===== config.mk =====
export PLATFORM = asap7
export DESIGN_NAME = equal_opp_rr_arbiter
export DESIGN_NICKNAME = d
export VERILOG_FILES = /design/src/rtl/equal_opp_pkg.sv /design/src/rtl/rr_picker.sv /design/src/rtl/equal_opp_rr_arbiter.sv
export SDC_FILE = /design/constraint.sdc
export NUM_CORES = 1
export LEC_CHECK = 0
export ABC_CLOCK_PERIOD_IN_PS = 230
export BUFFER_PORTS_ARGS = -buffer_cell BUFx2_ASAP7_75t_R
export CAP_MARGIN = 20
export CORE_MARGIN = 1
export CORE_UTILIZATION = 35
export CORNER = BC
export DETAILED_ROUTE_END_ITERATION = 7
export HOLD_SLACK_MARGIN = 15.0
export PLACE_DENSITY_LB_ADDON = 0.1
export SYNTH_ARGS = -nofsm -noshare
export SYNTH_HDL_FRONTEND = slang
export SYNTH_SLANG_ARGS = --single-unit

===== constraint.sdc =====
# times in ps, capacitances in fF
create_clock -name clk -period 230 [get_ports clk]
set_input_delay 69 -clock clk [delete_from_list [all_inputs] [get_ports clk]]
set_output_delay 69 -clock clk [all_outputs]
set_load 2 [all_outputs]

===== src/rtl/equal_opp_pkg.sv =====
// rtl/equal_opp_pkg.sv - shared types and helpers for the equal-opportunity arbiter
package equal_opp_pkg;

  typedef enum logic {
    MODE_SLOT = 1'b0,
    MODE_RR   = 1'b1
  } arb_mode_e;

  typedef enum logic {
    ST_IDLE = 1'b0,
    ST_BUSY = 1'b1
  } arb_state_e;

  // Index width that never collapses to zero bits, including for n == 1 or 2.
  function automatic int clog2_min1(input int n);
    return (n < 2) ? 1 : $clog2(n);
  endfunction

endpackage


===== src/rtl/rr_picker.sv =====
// rtl/rr_picker.sv - rotating-priority picker: first set bit of mask from start upward
module rr_picker
  import equal_opp_pkg::*;
#(
  parameter int N_CH = 4,
  localparam int IDW = clog2_min1(N_CH)
) (
  input  logic [N_CH-1:0] mask_i,
  input  logic [IDW-1:0]  start_i,
  output logic            valid_o,
  output logic [IDW-1:0]  index_o
);

  logic [2*N_CH-1:0] dbl_mask;

  assign dbl_mask = {mask_i, mask_i};

  // Scan the duplicated mask inside the window [start, start+N_CH); the lowest hit wins.
  always_comb begin
    valid_o = 1'b0;
    index_o = '0;
    for (int j = 0; j < 2 * N_CH; j++) begin
      if (!valid_o && dbl_mask[j] &&
          (j >= int'(start_i)) && (j < int'(start_i) + N_CH)) begin
        valid_o = 1'b1;
        index_o = IDW'(j % N_CH);
      end
    end
  end

endmodule


===== src/rtl/equal_opp_rr_arbiter.sv =====
// rtl/equal_opp_rr_arbiter.sv - N-channel fair arbiter with slot or round-robin mode and starvation flags
module equal_opp_rr_arbiter
  import equal_opp_pkg::*;
#(
  parameter int N_CH     = 4,
  parameter int QUANTUM  = 2,
  parameter int MODE     = 1,
  parameter int WAIT_W   = 8,
  parameter int MAX_WAIT = 16,
  localparam int IDW = clog2_min1(N_CH)
) (
  input  logic            clk,
  input  logic            reset,
  input  logic [N_CH-1:0] req,
  output logic [N_CH-1:0] gnt,
  output logic            gnt_valid,
  output logic [IDW-1:0]  gnt_id,
  output logic [N_CH-1:0] starve
);

  localparam int  QW    = clog2_min1(QUANTUM);
  localparam bit  IS_RR = (MODE == int'(MODE_RR));

  arb_state_e        state_q, state_d;
  logic [IDW-1:0]    ptr_q, ptr_d;
  logic [IDW-1:0]    owner_q, owner_d;
  // Quantum counter in RR mode, slot-position counter in slot mode.
  logic [QW-1:0]     qcnt_q, qcnt_d;
  logic [N_CH-1:0]   gnt_q, gnt_d;
  logic              gnt_valid_q;
  logic [IDW-1:0]    gnt_id_q, gnt_id_d;
  logic [WAIT_W-1:0] wait_q [N_CH];
  logic [WAIT_W-1:0] wait_d [N_CH];
  logic [N_CH-1:0]   starve_q, starve_d;

  logic [N_CH-1:0]   pick_mask;
  logic [IDW-1:0]    pick_start;
  logic              pick_valid;
  logic [IDW-1:0]    pick_idx;

  function automatic logic [N_CH-1:0] onehot(input logic [IDW-1:0] idx);
    logic [N_CH-1:0] v;
    v      = '0;
    v[idx] = 1'b1;
    return v;
  endfunction

  function automatic logic [IDW-1:0] inc_mod(input logic [IDW-1:0] idx);
    return (idx == IDW'(N_CH - 1)) ? '0 : idx + IDW'(1);
  endfunction

  rr_picker #(.N_CH(N_CH)) u_picker (
    .mask_i  (pick_mask),
    .start_i (pick_start),
    .valid_o (pick_valid),
    .index_o (pick_idx)
  );

  // Next-state for the rotation pointer, RR ownership and the registered grant.
  always_comb begin
    state_d    = state_q;
    ptr_d      = ptr_q;
    owner_d    = owner_q;
    qcnt_d     = qcnt_q;
    gnt_d      = '0;
    pick_mask  = '0;
    pick_start = '0;
    if (!IS_RR) begin
      // Slots rotate regardless of demand; only the slot owner can be granted.
      if (qcnt_q == QW'(QUANTUM - 1)) begin
        qcnt_d = '0;
        ptr_d  = inc_mod(ptr_q);
      end else begin
        qcnt_d = qcnt_q + QW'(1);
      end
      gnt_d = onehot(ptr_d) & req;
    end else begin
      case (state_q)
        ST_IDLE: begin
          pick_mask  = req;
          pick_start = ptr_q;
          if (pick_valid) begin
            owner_d = pick_idx;
            qcnt_d  = '0;
            state_d = ST_BUSY;
          end
        end
        ST_BUSY: begin
          pick_mask  = req & ~onehot(owner_q);
          pick_start = inc_mod(owner_q);
          if (!req[owner_q] || (qcnt_q == QW'(QUANTUM - 1))) begin
            // Release: hand off in the same edge when someone else waits.
            ptr_d  = inc_mod(owner_q);
            qcnt_d = '0;
            if (pick_valid) begin
              owner_d = pick_idx;
            end else if (!req[owner_q]) begin
              state_d = ST_IDLE;
            end
          end else begin
            qcnt_d = qcnt_q + QW'(1);
          end
        end
        default: state_d = ST_IDLE;
      endcase
      if (state_d == ST_BUSY) begin
        gnt_d = onehot(owner_d);
      end
    end
  end

  // Encode the index of the next grant.
  always_comb begin
    gnt_id_d = '0;
    for (int i = 0; i < N_CH; i++) begin
      if (gnt_d[i]) begin
        gnt_id_d = IDW'(i);
      end
    end
  end

  // Per-channel wait time against the currently visible grant, saturating.
  always_comb begin
    for (int i = 0; i < N_CH; i++) begin
      if (req[i] && !gnt_q[i]) begin
        wait_d[i] = (wait_q[i] == {WAIT_W{1'b1}}) ? wait_q[i] : wait_q[i] + WAIT_W'(1);
      end else begin
        wait_d[i] = '0;
      end
      starve_d[i] = (wait_d[i] >= WAIT_W'(MAX_WAIT));
    end
  end

  // State and output registers; reset drops any grant without handoff.
  always_ff @(posedge clk) begin
    if (reset) begin
      state_q     <= ST_IDLE;
      ptr_q       <= '0;
      owner_q     <= '0;
      qcnt_q      <= '0;
      gnt_q       <= '0;
      gnt_valid_q <= 1'b0;
      gnt_id_q    <= '0;
      starve_q    <= '0;
      for (int i = 0; i < N_CH; i++) begin
        wait_q[i] <= '0;
      end
    end else begin
      state_q     <= state_d;
      ptr_q       <= ptr_d;
      owner_q     <= owner_d;
      qcnt_q      <= qcnt_d;
      gnt_q       <= gnt_d;
      gnt_valid_q <= |gnt_d;
      gnt_id_q    <= gnt_id_d;
      starve_q    <= starve_d;
      for (int i = 0; i < N_CH; i++) begin
        wait_q[i] <= wait_d[i];
      end
    end
  end

  assign gnt       = gnt_q;
  assign gnt_valid = gnt_valid_q;
  assign gnt_id    = gnt_id_q;
  assign starve    = starve_q;

endmodule


; ---- Yosys cells after proc, flatten, opt, wreduce, memory -nomap -nowiden
; Memories as Yosys holds them, arrays and structs flattened.
; Cells that the tools add are included.
[word_totals]
regBits = 17
ramBits = 32
in_bits = 6
word_cells = 141
mem_count = 1
[mem_list]
columns = memory, depth, width, rd, rd_clocked_by_memory_dff, wr, line
row1 = wait_q, 4, 8, 4, 0, 4, equal_opp_rr_arbiter.sv:32  ; logic [WAIT_W-1:0] wait_q [N_CH];
[op_classes]
n_addsub = 7
magnitude_cmp = 19
eq_ne = 6
mux = 54
bitwise = 7
reduce_logical = 39
[ops]
columns = op, count
row1 = $lt A4 B32 Y1 const A, 4
row2 = $mux W8, 12
row3 = $lt A3 B32 Y1 const A, 2
row4 = $add A8 B1 Y8 const B, 4
row5 = $eq A8 B8 Y1 const B, 4
row6 = $ge A8 B5 Y1 const B, 4
row7 = $lt A1 B32 Y1 const A, 1
row8 = $lt A2 B32 Y1 const A, 1
row9 = $logic_and A1 B1 Y1, 24
row10 = $mux W1, 22
row11 = $mux W2, 11
row12 = $logic_not A1 Y1, 12
row13 = $pmux W2 S2, 2
row14 = $pmux W4 S2, 1
row15 = $lt A2 B3 Y1 const B, 2
row16 = $add A2 B3 Y4 const B, 1
row17 = $and A4 B4 Y4, 1
row18 = $demux W1 S2, 2
row19 = $ge A1 B2 Y1 const A, 2
row20 = $ge A2 B1 Y1 const B, 2
row21 = $mux W4, 1
row22 = $not A4 Y4, 1
row23 = $or A1 B1 Y1, 4
row24 = $pmux W1 S2, 2
row25 = other kinds (10), 10

; ---- Logic depth before layout (Yosys ltp)
; Gate-level depths: netlist of run 1.
[depth]
word_depth = 51
depth_mapped = 9

; ---- Cells and area by module
; Synthesis of run 1 repeated with hierarchy kept, for this count alone.
[unflattened]
cells_unflattened = 256
area_unflattened_um2 = 34.001
[modules_own_cells]
columns = module, n_inst, cells_each, area_each_um2, seq_area_each_um2
row1 = equal_opp_rr_arbiter, 1, 243, 32.805, 13.997
row2 = rr_picker, 1, 13, 1.196, 0.000

; ---- Least setup slack after synthesis of run 1
; OpenSTA, ideal clock, no wires.
[synth_path]
path_kind = input to register
from = in req[0]
to = reg gnt_q[3], in the netlist gnt[3]
arrival_ps = 229.0
slack_ps = -14.2
cell_stages = 9
n_path_buf = 3
path_cell_list = BUFx3 > NOR2x1 > AO22x1 > AO221x2 > BUFx6f > AND5x1 > AO221x2 > BUFx6f > AND3x2
[synth_between]
elab_chain_cells = 43
word_cells_on_any_way = 60
cone_classes = order compare (2) / mux (29) / bitwise (1) / reduce/logical (28)
[synth_lines]
columns = element, line
row1 = start: declaration, equal_opp_rr_arbiter.sv:14  ; input logic [N_CH-1:0] req,
row2 = $and A4 B4 Y4, equal_opp_rr_arbiter.sv:89  ; pick_mask = req & ~onehot(owner_q);
row3 = $pmux W4 S2, equal_opp_rr_arbiter.sv:78  ; case (state_q)
row4 = $logic_and A1 B1 Y1, rr_picker.sv:23  ; if (!valid_o && dbl_mask[j] &&
row5 = $logic_and A1 B1 Y1, rr_picker.sv:24  ; (j >= int'(start_i)) && (j < int'(start_i) + N_CH)) begin
row6 = $mux W1, rr_picker.sv:23
row7 = $logic_not A1 Y1, rr_picker.sv:23
row8 = $logic_and A1 B1 Y1 (2 in a row), rr_picker.sv:23
row9 = $logic_and A1 B1 Y1, rr_picker.sv:24
row10 = [26 not listed], -
row11 = $mux W2, "equal_opp_rr_arbiter.sv:82, equal_opp_rr_arbiter.sv:95"
row12 = $mux W2, equal_opp_rr_arbiter.sv:91  ; if (!req[owner_q] || (qcnt_q == QW'(QUANTUM - 1))) begin
row13 = $pmux W2 S2, equal_opp_rr_arbiter.sv:78
row14 = $lt A2 B3 Y1 (implied by the code) / $ge A2 B1 Y1 (equally long branches), equal_opp_rr_arbiter.sv:44  ; v[idx] = 1'b1;
row15 = $logic_and A1 B1 Y1 (implied by the code), equal_opp_rr_arbiter.sv:44
row16 = $mux W1 (implied by the code), equal_opp_rr_arbiter.sv:44
row17 = $demux W1 S2, equal_opp_rr_arbiter.sv:44
row18 = $mux W4 (*), equal_opp_rr_arbiter.sv:106  ; if (state_d == ST_BUSY) begin
row19 = end signal: assignment, equal_opp_rr_arbiter.sv:153  ; gnt_q <= gnt_d;
row20 = end: declaration, equal_opp_rr_arbiter.sv:29  ; logic [N_CH-1:0] gnt_q, gnt_d;
; Every way passes the cells marked *; elsewhere a longest branch is shown, timed or not. The select of a mux whose other input is x is not followed.
; A chain may end at the register's enable or synchronous reset.

; ---- Final worst setup path of run 1
[layout_path]
from = reg owner_q[0]
to = reg gnt_q[0], in the netlist gnt[0]
[layout_between]
elab_chain_cells = 48
word_cells_on_any_way = 82
cone_classes = add/sub (2) / order compare (15) / eq/ne (1) / mux (33) / bitwise (2) / reduce/logical (29)
[layout_lines]
columns = element, line
row1 = start: declaration, equal_opp_rr_arbiter.sv:26  ; logic [IDW-1:0] owner_q, owner_d;
row2 = start signal: assignment, equal_opp_rr_arbiter.sv:151  ; owner_q <= owner_d;
row3 = "parallel branches: the longest is 47 deep, another holds $lt A1 B32 Y1", -
row4 = $mux W4 (*), equal_opp_rr_arbiter.sv:106
; Every way passes the cells marked *. The select of a mux whose other input is x is not followed.

==> results of run 1 <==
-- final cells by class --
type,instances,area (sq um)
sequential,48,14.0
inverter,31,1.41
fill,484,55.5
tap,72,2.10
multi-input combinational,164,18.2
timing repair buffer,40,3.47
clock buffer,7,0.714
clock inverter,1,0.117
-- worst max path at each step --
stage	start	to	slack [ps]	cells past startpoint
4_1_cts	state_q	gnt[3]	4	7
3_3_place_gp	req[0]	gnt[3]	-8	7
2_1_floorplan	req[0]	gnt[3]	-2	9
5_1_grt	owner_q[0]	gnt[0]	-1	7
6_report	owner_q[0]	gnt[0]	6	7
3_5_place_dp	req[0]	gnt[3]	-9	7
-- cell families after synthesis --
| family | after synthesis | share of synthesized area, % |
|---|---|---|
| simple gates | 108 | 30.6 |
| flops | 48 | 41.0 |
| xor+xnor | 8 | 3.80 |
| buf+inv | 37 | 6.32 |
| compound gates | 48 | 18.3 |
-- registers in the layout (all words and copies together) (netlist names) --
signal,count
qcnt_q,1
starve,4
owner_q,2
gnt_id,2
state_q,1
gnt,4
ptr_q,2
wait_q,32
-- report_power, final --
| group | switching [mW] | total, mW | internal, mW |
|---|---|---|---|
| registers | 0.0193 | 0.365 | 0.346 |
| clock network | 0.108 | 0.182 | 0.0744 |
| logic | 0.100 | 0.200 | 0.0999 |
| total | 0.227 | 0.747 | 0.520 |
-- per-stage QoR --
step | cells | utilization [%]
after floorplan | 249 | -
after global placement | 353 | 40.8
after detailed placement | 353 | 40.8
after CTS | 361 | 41.7
after global routing | 363 | 41.9
final | 363 | 41.9
-- per-layer routing --
metal / vias up / track usage, % / share of wire [%]
M1: 945 / - / -
M5: 0 / 1.27 / 2.1
M3: 60 / 9.47 / 46
M6: 0 / 0 / 0
M2: 1136 / 11.5 / 46
M4: 15 / 1.77 / 5.3
M7: - / 0 / 0
-- repair_timing --
action,4_1_cts,5_1_grt
setup buffers,0,2
setup endpoints to repair,0,3
gates resized for setup,0,2
-- placed cells by master, fill, tap and decap left out, types with 3 or more instances in the layout --
cell type / netlist / layout
AND2x2: 17 / 17
AND3x1: 15 / 15
AND5x1: 5 / 4
AO21x1: 4 / 4
AOI21x1: 5 / 5
BUFx2: 0 / 21
BUFx3: 2 / 20
BUFx6f: 4 / 3
DFFHQNx1: 48 / 47
INVx1: 29 / 28
NAND2x1: 14 / 14
NAND3x1: 3 / 3
NOR2x1: 16 / 15
NOR3x1: 4 / 4
OA211x2: 9 / 9
OA21x2: 9 / 9
OAI21x1: 6 / 6
OR2x2: 4 / 4
OR3x1: 15 / 15
OR4x1: 7 / 7
OR5x1: 3 / 3
XOR2x2: 5 / 5
==> impl_metrics.json, run 1 <==
{
  "status": "complete, no violations",
  "dp_hpwl_um": 397,
  "rows": 36,
  "synth_area_leaders": "DFFHQNx1 41%, AND2x2 4.4%, NOR2x1 4.1%",
  "seq_area_frac_synth_pct": 41.0,
  "synth_top_area_share_pct": 41.0,
  "whs_path_depth": 2,
  "nNetsFinal": 296,
  "rr_endpoint": "gnt[0]",
  "cts.hold.buffers_added": 0,
  "leakage_nw": 24.1,
  "clockBufferDepth": 2,
  "die_area_sq_um": 141,
  "r2r_slack_ps": 6,
  "core_sq_um": 95.5,
  "ys_seq_elements": 48,
  "final_area_sq_um": 40.1,
  "drive_above_1_share_pct": 38.5,
  "p_per_area_mw_per_mm2": 18600,
  "overflow": 0,
  "insertion_delay_ps": 42,
  "syn_avg_cell_area_sq_um": 0.137,
  "crit_path_end_kind": "register",
  "wl_m2_um": 244,
  "antenna_left": 0,
  "worst_pin_slew_ps": 54.0,
  "ioPinCount": 17,
  "cp_max_fo": 11,
  "cts_made_buffers": 5,
  "drc_errors": 0,
  "synth_area_leader_cell": "DFFHQNx1",
  "grt.total_usage_pct": 4.92,
  "viasPerCell": 5.94,
  "cp_slowest_stage_delay_ps": 44,
  "crit_path_cell_trace": "BUFx6f -> XOR2x1 -> OA21x2 -> AO221x2 -> AND5x2 -> AO221x2 -> NOR3x1",
  "clockRootBuffer": "BUFx2",
  "netlist_area_sq_um": 34.2,
  "timing.hold.ws_ps": 32.3,
  "portBuffers": 16,
  "min_period_over_period_pct": 97.5,
  "power_mw": 0.747,
  "crit_path_start_kind": "register",
  "ff2ff_path_depth": 7,
  "synth_commonest_cells": "48 x DFFHQNx1, 29 x INVx1, 17 x AND2x2",
  "gp_congestion": 0.503,
  "crit_top_cell": "AO221x2",
  "syn_inst": 249,
  "syn_to_final_growth_pct": 17.3,
  "relSlewSlack_pct": 83.1,
  "rsz0062_at_grt": "yes",
  "placedInstanceArea_sq_um": 39.0,
  "final_max_slew_viol_count": 0,
  "clk_pin_slew_ps": 35,
  "fp.dieH_um": 11.9,
  "diodes": 0,
  "grt_max_degree": 16,
  "synthArstFlopShare_pct": 0,
  "synth_fp_nets": 255,
  "post_drt_wl_per_cell_um": 1.45,
  "route.m4.wl_um": 28,
  "worstSetupPathType": "register to register",
  "fmax_mhz": 4460,
  "drv_cap": 0,
  "critPathArrivalTime_ps": 254,
  "yosysMostFrequentCell": "DFFHQNx1",
  "dr_wl_m3_um": 243,
  "clock_skew_ps": 4.42,
  "post-place-ws_ps": -8.84,
  "die_x_um": 11.9,
  "drtIter0Drc": 50,
  "slowest_stage": "DFFHQNx1",
  "vias": 2156,
  "start_util_pct": 35.8,
  "hold_path_end": "qcnt_q",
  "grt_pass1_wl_um": 898,
  "hp-start": "reset",
  "grt_pass1_vias": 2078,
  "tns_ps": 0,
  "critPathTopFamily": "compound AO/OA/AOI/OAI gates",
  "required_ps": 260,
  "h-tree-depth": 2,
  "r2r-start": "owner_q[0]",
  "yosysWarnings": 1,
  "peakVddDrop_mv": 4.97,
  "dr.pass1.iters": 4,
  "hold_path_class": "input port to register",
  "ys_types": 37,
  "setup_ws_ps": 5.64,
  "ys.flop_type": "DFFHQNx1",
  "fin_crit_ps": 224,
  "cts_tree": "done",
  "wl_um": 527,
  "setup_violations": 0,
  "final_hold_viol_count": 0,
  "cts.sinks": 48,
  "critPathBufInv": 1
}
(Power assumes the default switching activity.)
==> inputs of run 2 (changes only) <==
--- a/config.mk
+++ b/config.mk
@@ -5,7 +5,7 @@
 export SDC_FILE = /design/constraint.sdc
 export NUM_CORES = 1
 export LEC_CHECK = 0
-export ABC_CLOCK_PERIOD_IN_PS = 230
+export ABC_CLOCK_PERIOD_IN_PS = 280
 export BUFFER_PORTS_ARGS = -buffer_cell BUFx2_ASAP7_75t_R
 export CAP_MARGIN = 20
 export CORE_MARGIN = 1
==> constraint.sdc (replaced) <==
# times in ps, capacitances in fF
create_clock -name clk -period 280 [get_ports clk]
set_input_delay 84 -clock clk [delete_from_list [all_inputs] [get_ports clk]]
set_output_delay 84 -clock clk [all_outputs]
set_load 2 [all_outputs]
==> run 2 against run 1 <==
Combinational power down 34%. Global-route usage about the same. Worst hold slack better by 12 ps. Final cell count down 5.8%. Clock power down 16%. Critical endpoint is now gnt_valid. Largest power group unchanged. Highest routed layer unchanged.
==> impl_metrics.json, run 2 (same netlist as run 1, synthesis figures left out) <==
{
  "status": "complete, no violations",
  "power_mw": 0.591,
  "nNetsFinal": 275,
  "rows": 36,
  "setup_violations": 0,
  "relSlewSlack_pct": 77.0,
  "insertion_delay_ps": 42,
  "drtIter0Drc": 61,
  "required_ps": 196,
  "drc_errors": 0,
  "syn_to_final_growth_pct": 10.5,
  "cts_made_buffers": 5,
  "dr.pass1.iters": 3,
  "regMostFlops": "wait_q",
  "viasPerCell": 6.12,
  "core_sq_um": 95.5,
  "overflow": 0,
  "cts_tree": "done",
  "cts_setup_buffers": 0,
  "diodes": 0,
  "grt_max_degree": 16,
  "min_period_over_period_pct": 87.9,
  "seqPwrFrac_pct": 51.9,
  "clock_power_share_pct": 25.7,
  "crit_start": "state_q",
  "critPathArrivalTime_ps": 162,
  "clockRootBuffer": "BUFx2",
  "grt_pass1_wl_um": 896,
  "crit_path_cell_trace": "INVx2 -> BUFx2",
  "combPwrFrac_pct": 22.4,
  "hold_path_class": "register to register",
  "cts_resized": 0,
  "dp_hpwl_um": 388,
  "hp-start": "wait_q[0][7]",
  "start_util_pct": 35.8,
  "fin_crit_ps": 246,
  "slowest_stage": "DFFHQNx1",
  "cts.sinks": 48,
  "fp.dieH_um": 11.9,
  "clockBufferDepth": 2,
  "crit_path_end_kind": "primary output",
  "fmax_mhz": 4070,
  "h-tree-depth": 2,
  "grt.total_usage_pct": 4.89,
  "antenna_left": 0,
  "wl_um": 522,
  "clock_skew_ps": 4.53,
  "vias": 2092,
  "portBuffers": 16,
  "die_area_sq_um": 141,
  "cp_max_fo": 11,
  "grt_pass1_vias": 2025,
  "gp_congestion": 0.515,
  "final_cell_mix": "48 x DFFHQNx1, 29 x INVx1, 21 x BUFx2",
  "drive_above_1_share_pct": 32.2,
  "final_hold_viol_count": 0,
  "r2r-start": "owner_q[0]",
  "die_x_um": 11.9,
  "ioPinCount": 17,
  "final_max_slew_viol_count": 0,
  "rsz0062_at_grt": "no",
  "cts.hold.buffers_added": 0,
  "worst_pin_slew_ps": 73.6,
  "p_per_area_mw_per_mm2": 15700,
  "tns_ps": 0,
  "p_int_mw": 0.408,
  "crit_path_start_kind": "register",
  "clk_pin_slew_ps": 34,
  "net-switching-power_mw": 0.183,
  "peakVddDrop_mv": 3.70,
  "worstSetupPathType": "register to primary output",
  "p_sw_share_pct": 31.0,
  "cp_slowest_stage_delay_ps": 68,
  "largest_register_ffs": 32,
  "drv_cap": 0,
  "final_common_cell": "DFFHQNx1",
  "leakage_nw": 21.8,
  "post_drt_wl_per_cell_um": 1.53
}
## run 2: final timing paths
kind | endpoint | slack (ps) | cells after the start
max | gnt_valid | 34 | 2
min reg2reg | wait_q[0][7] | 44 | 1
max reg2reg | gnt[0] | 36 | 6
min | wait_q[0][7] | 44 | 1
## run 2: per-layer routing
metal / share of wire (%) / routed length, um / global-route usage [%]
M2: 46 / 240 / 11.6
M3: 47 / 245 / 9.40
M4: 4.8 / 25 / 1.63
M5: 2.3 / 12 / 1.27
M6: 0 / 0 / 0
M7: 0 / 0 / 0
## run 2: cell type report
cell class	instances	area (sq um)
inverters	31	1.40
fillers	465	57.8
multi-input cells	164	18.0
flip-flops and latches	48	14.0
clock inverters	1	0.117
clock buffers	7	0.714
well taps	72	2.10
repair buffers	19	1.43
## run 2: stage by stage
step | cells | hold slack (ps) | area, sq um | setup WS, ps | utilization (%)
detailed placement | 334 | 42.7 | 36.9 | 15.2 | 38.7
global route | 342 | 44.6 | 37.8 | 26.8 | 39.5
floorplan | 249 | 40.8 | 34.2 | 20.8 | -
global placement | 334 | 42.5 | 36.9 | 17.5 | 38.7
CTS | 342 | 44.5 | 37.8 | 33.5 | 39.5
finish | 342 | 44.0 | 37.8 | 34.0 | 39.5
## run 2: critical path: cells and delay by family (launching register included)
kind     cells  cell delay (ps)
flops        1               68
buf+inv      2               49
## run 2: power by group through the flow
stage	clock [mW]	sequential (mW)	combinational, mW
after detailed placement	0	0.317	0.133
after floorplan	0	0.308	0.131
after global routing	0.164	0.309	0.139
final	0.152	0.307	0.132
after global placement	0	0.318	0.133
after CTS	0.157	0.307	0.133
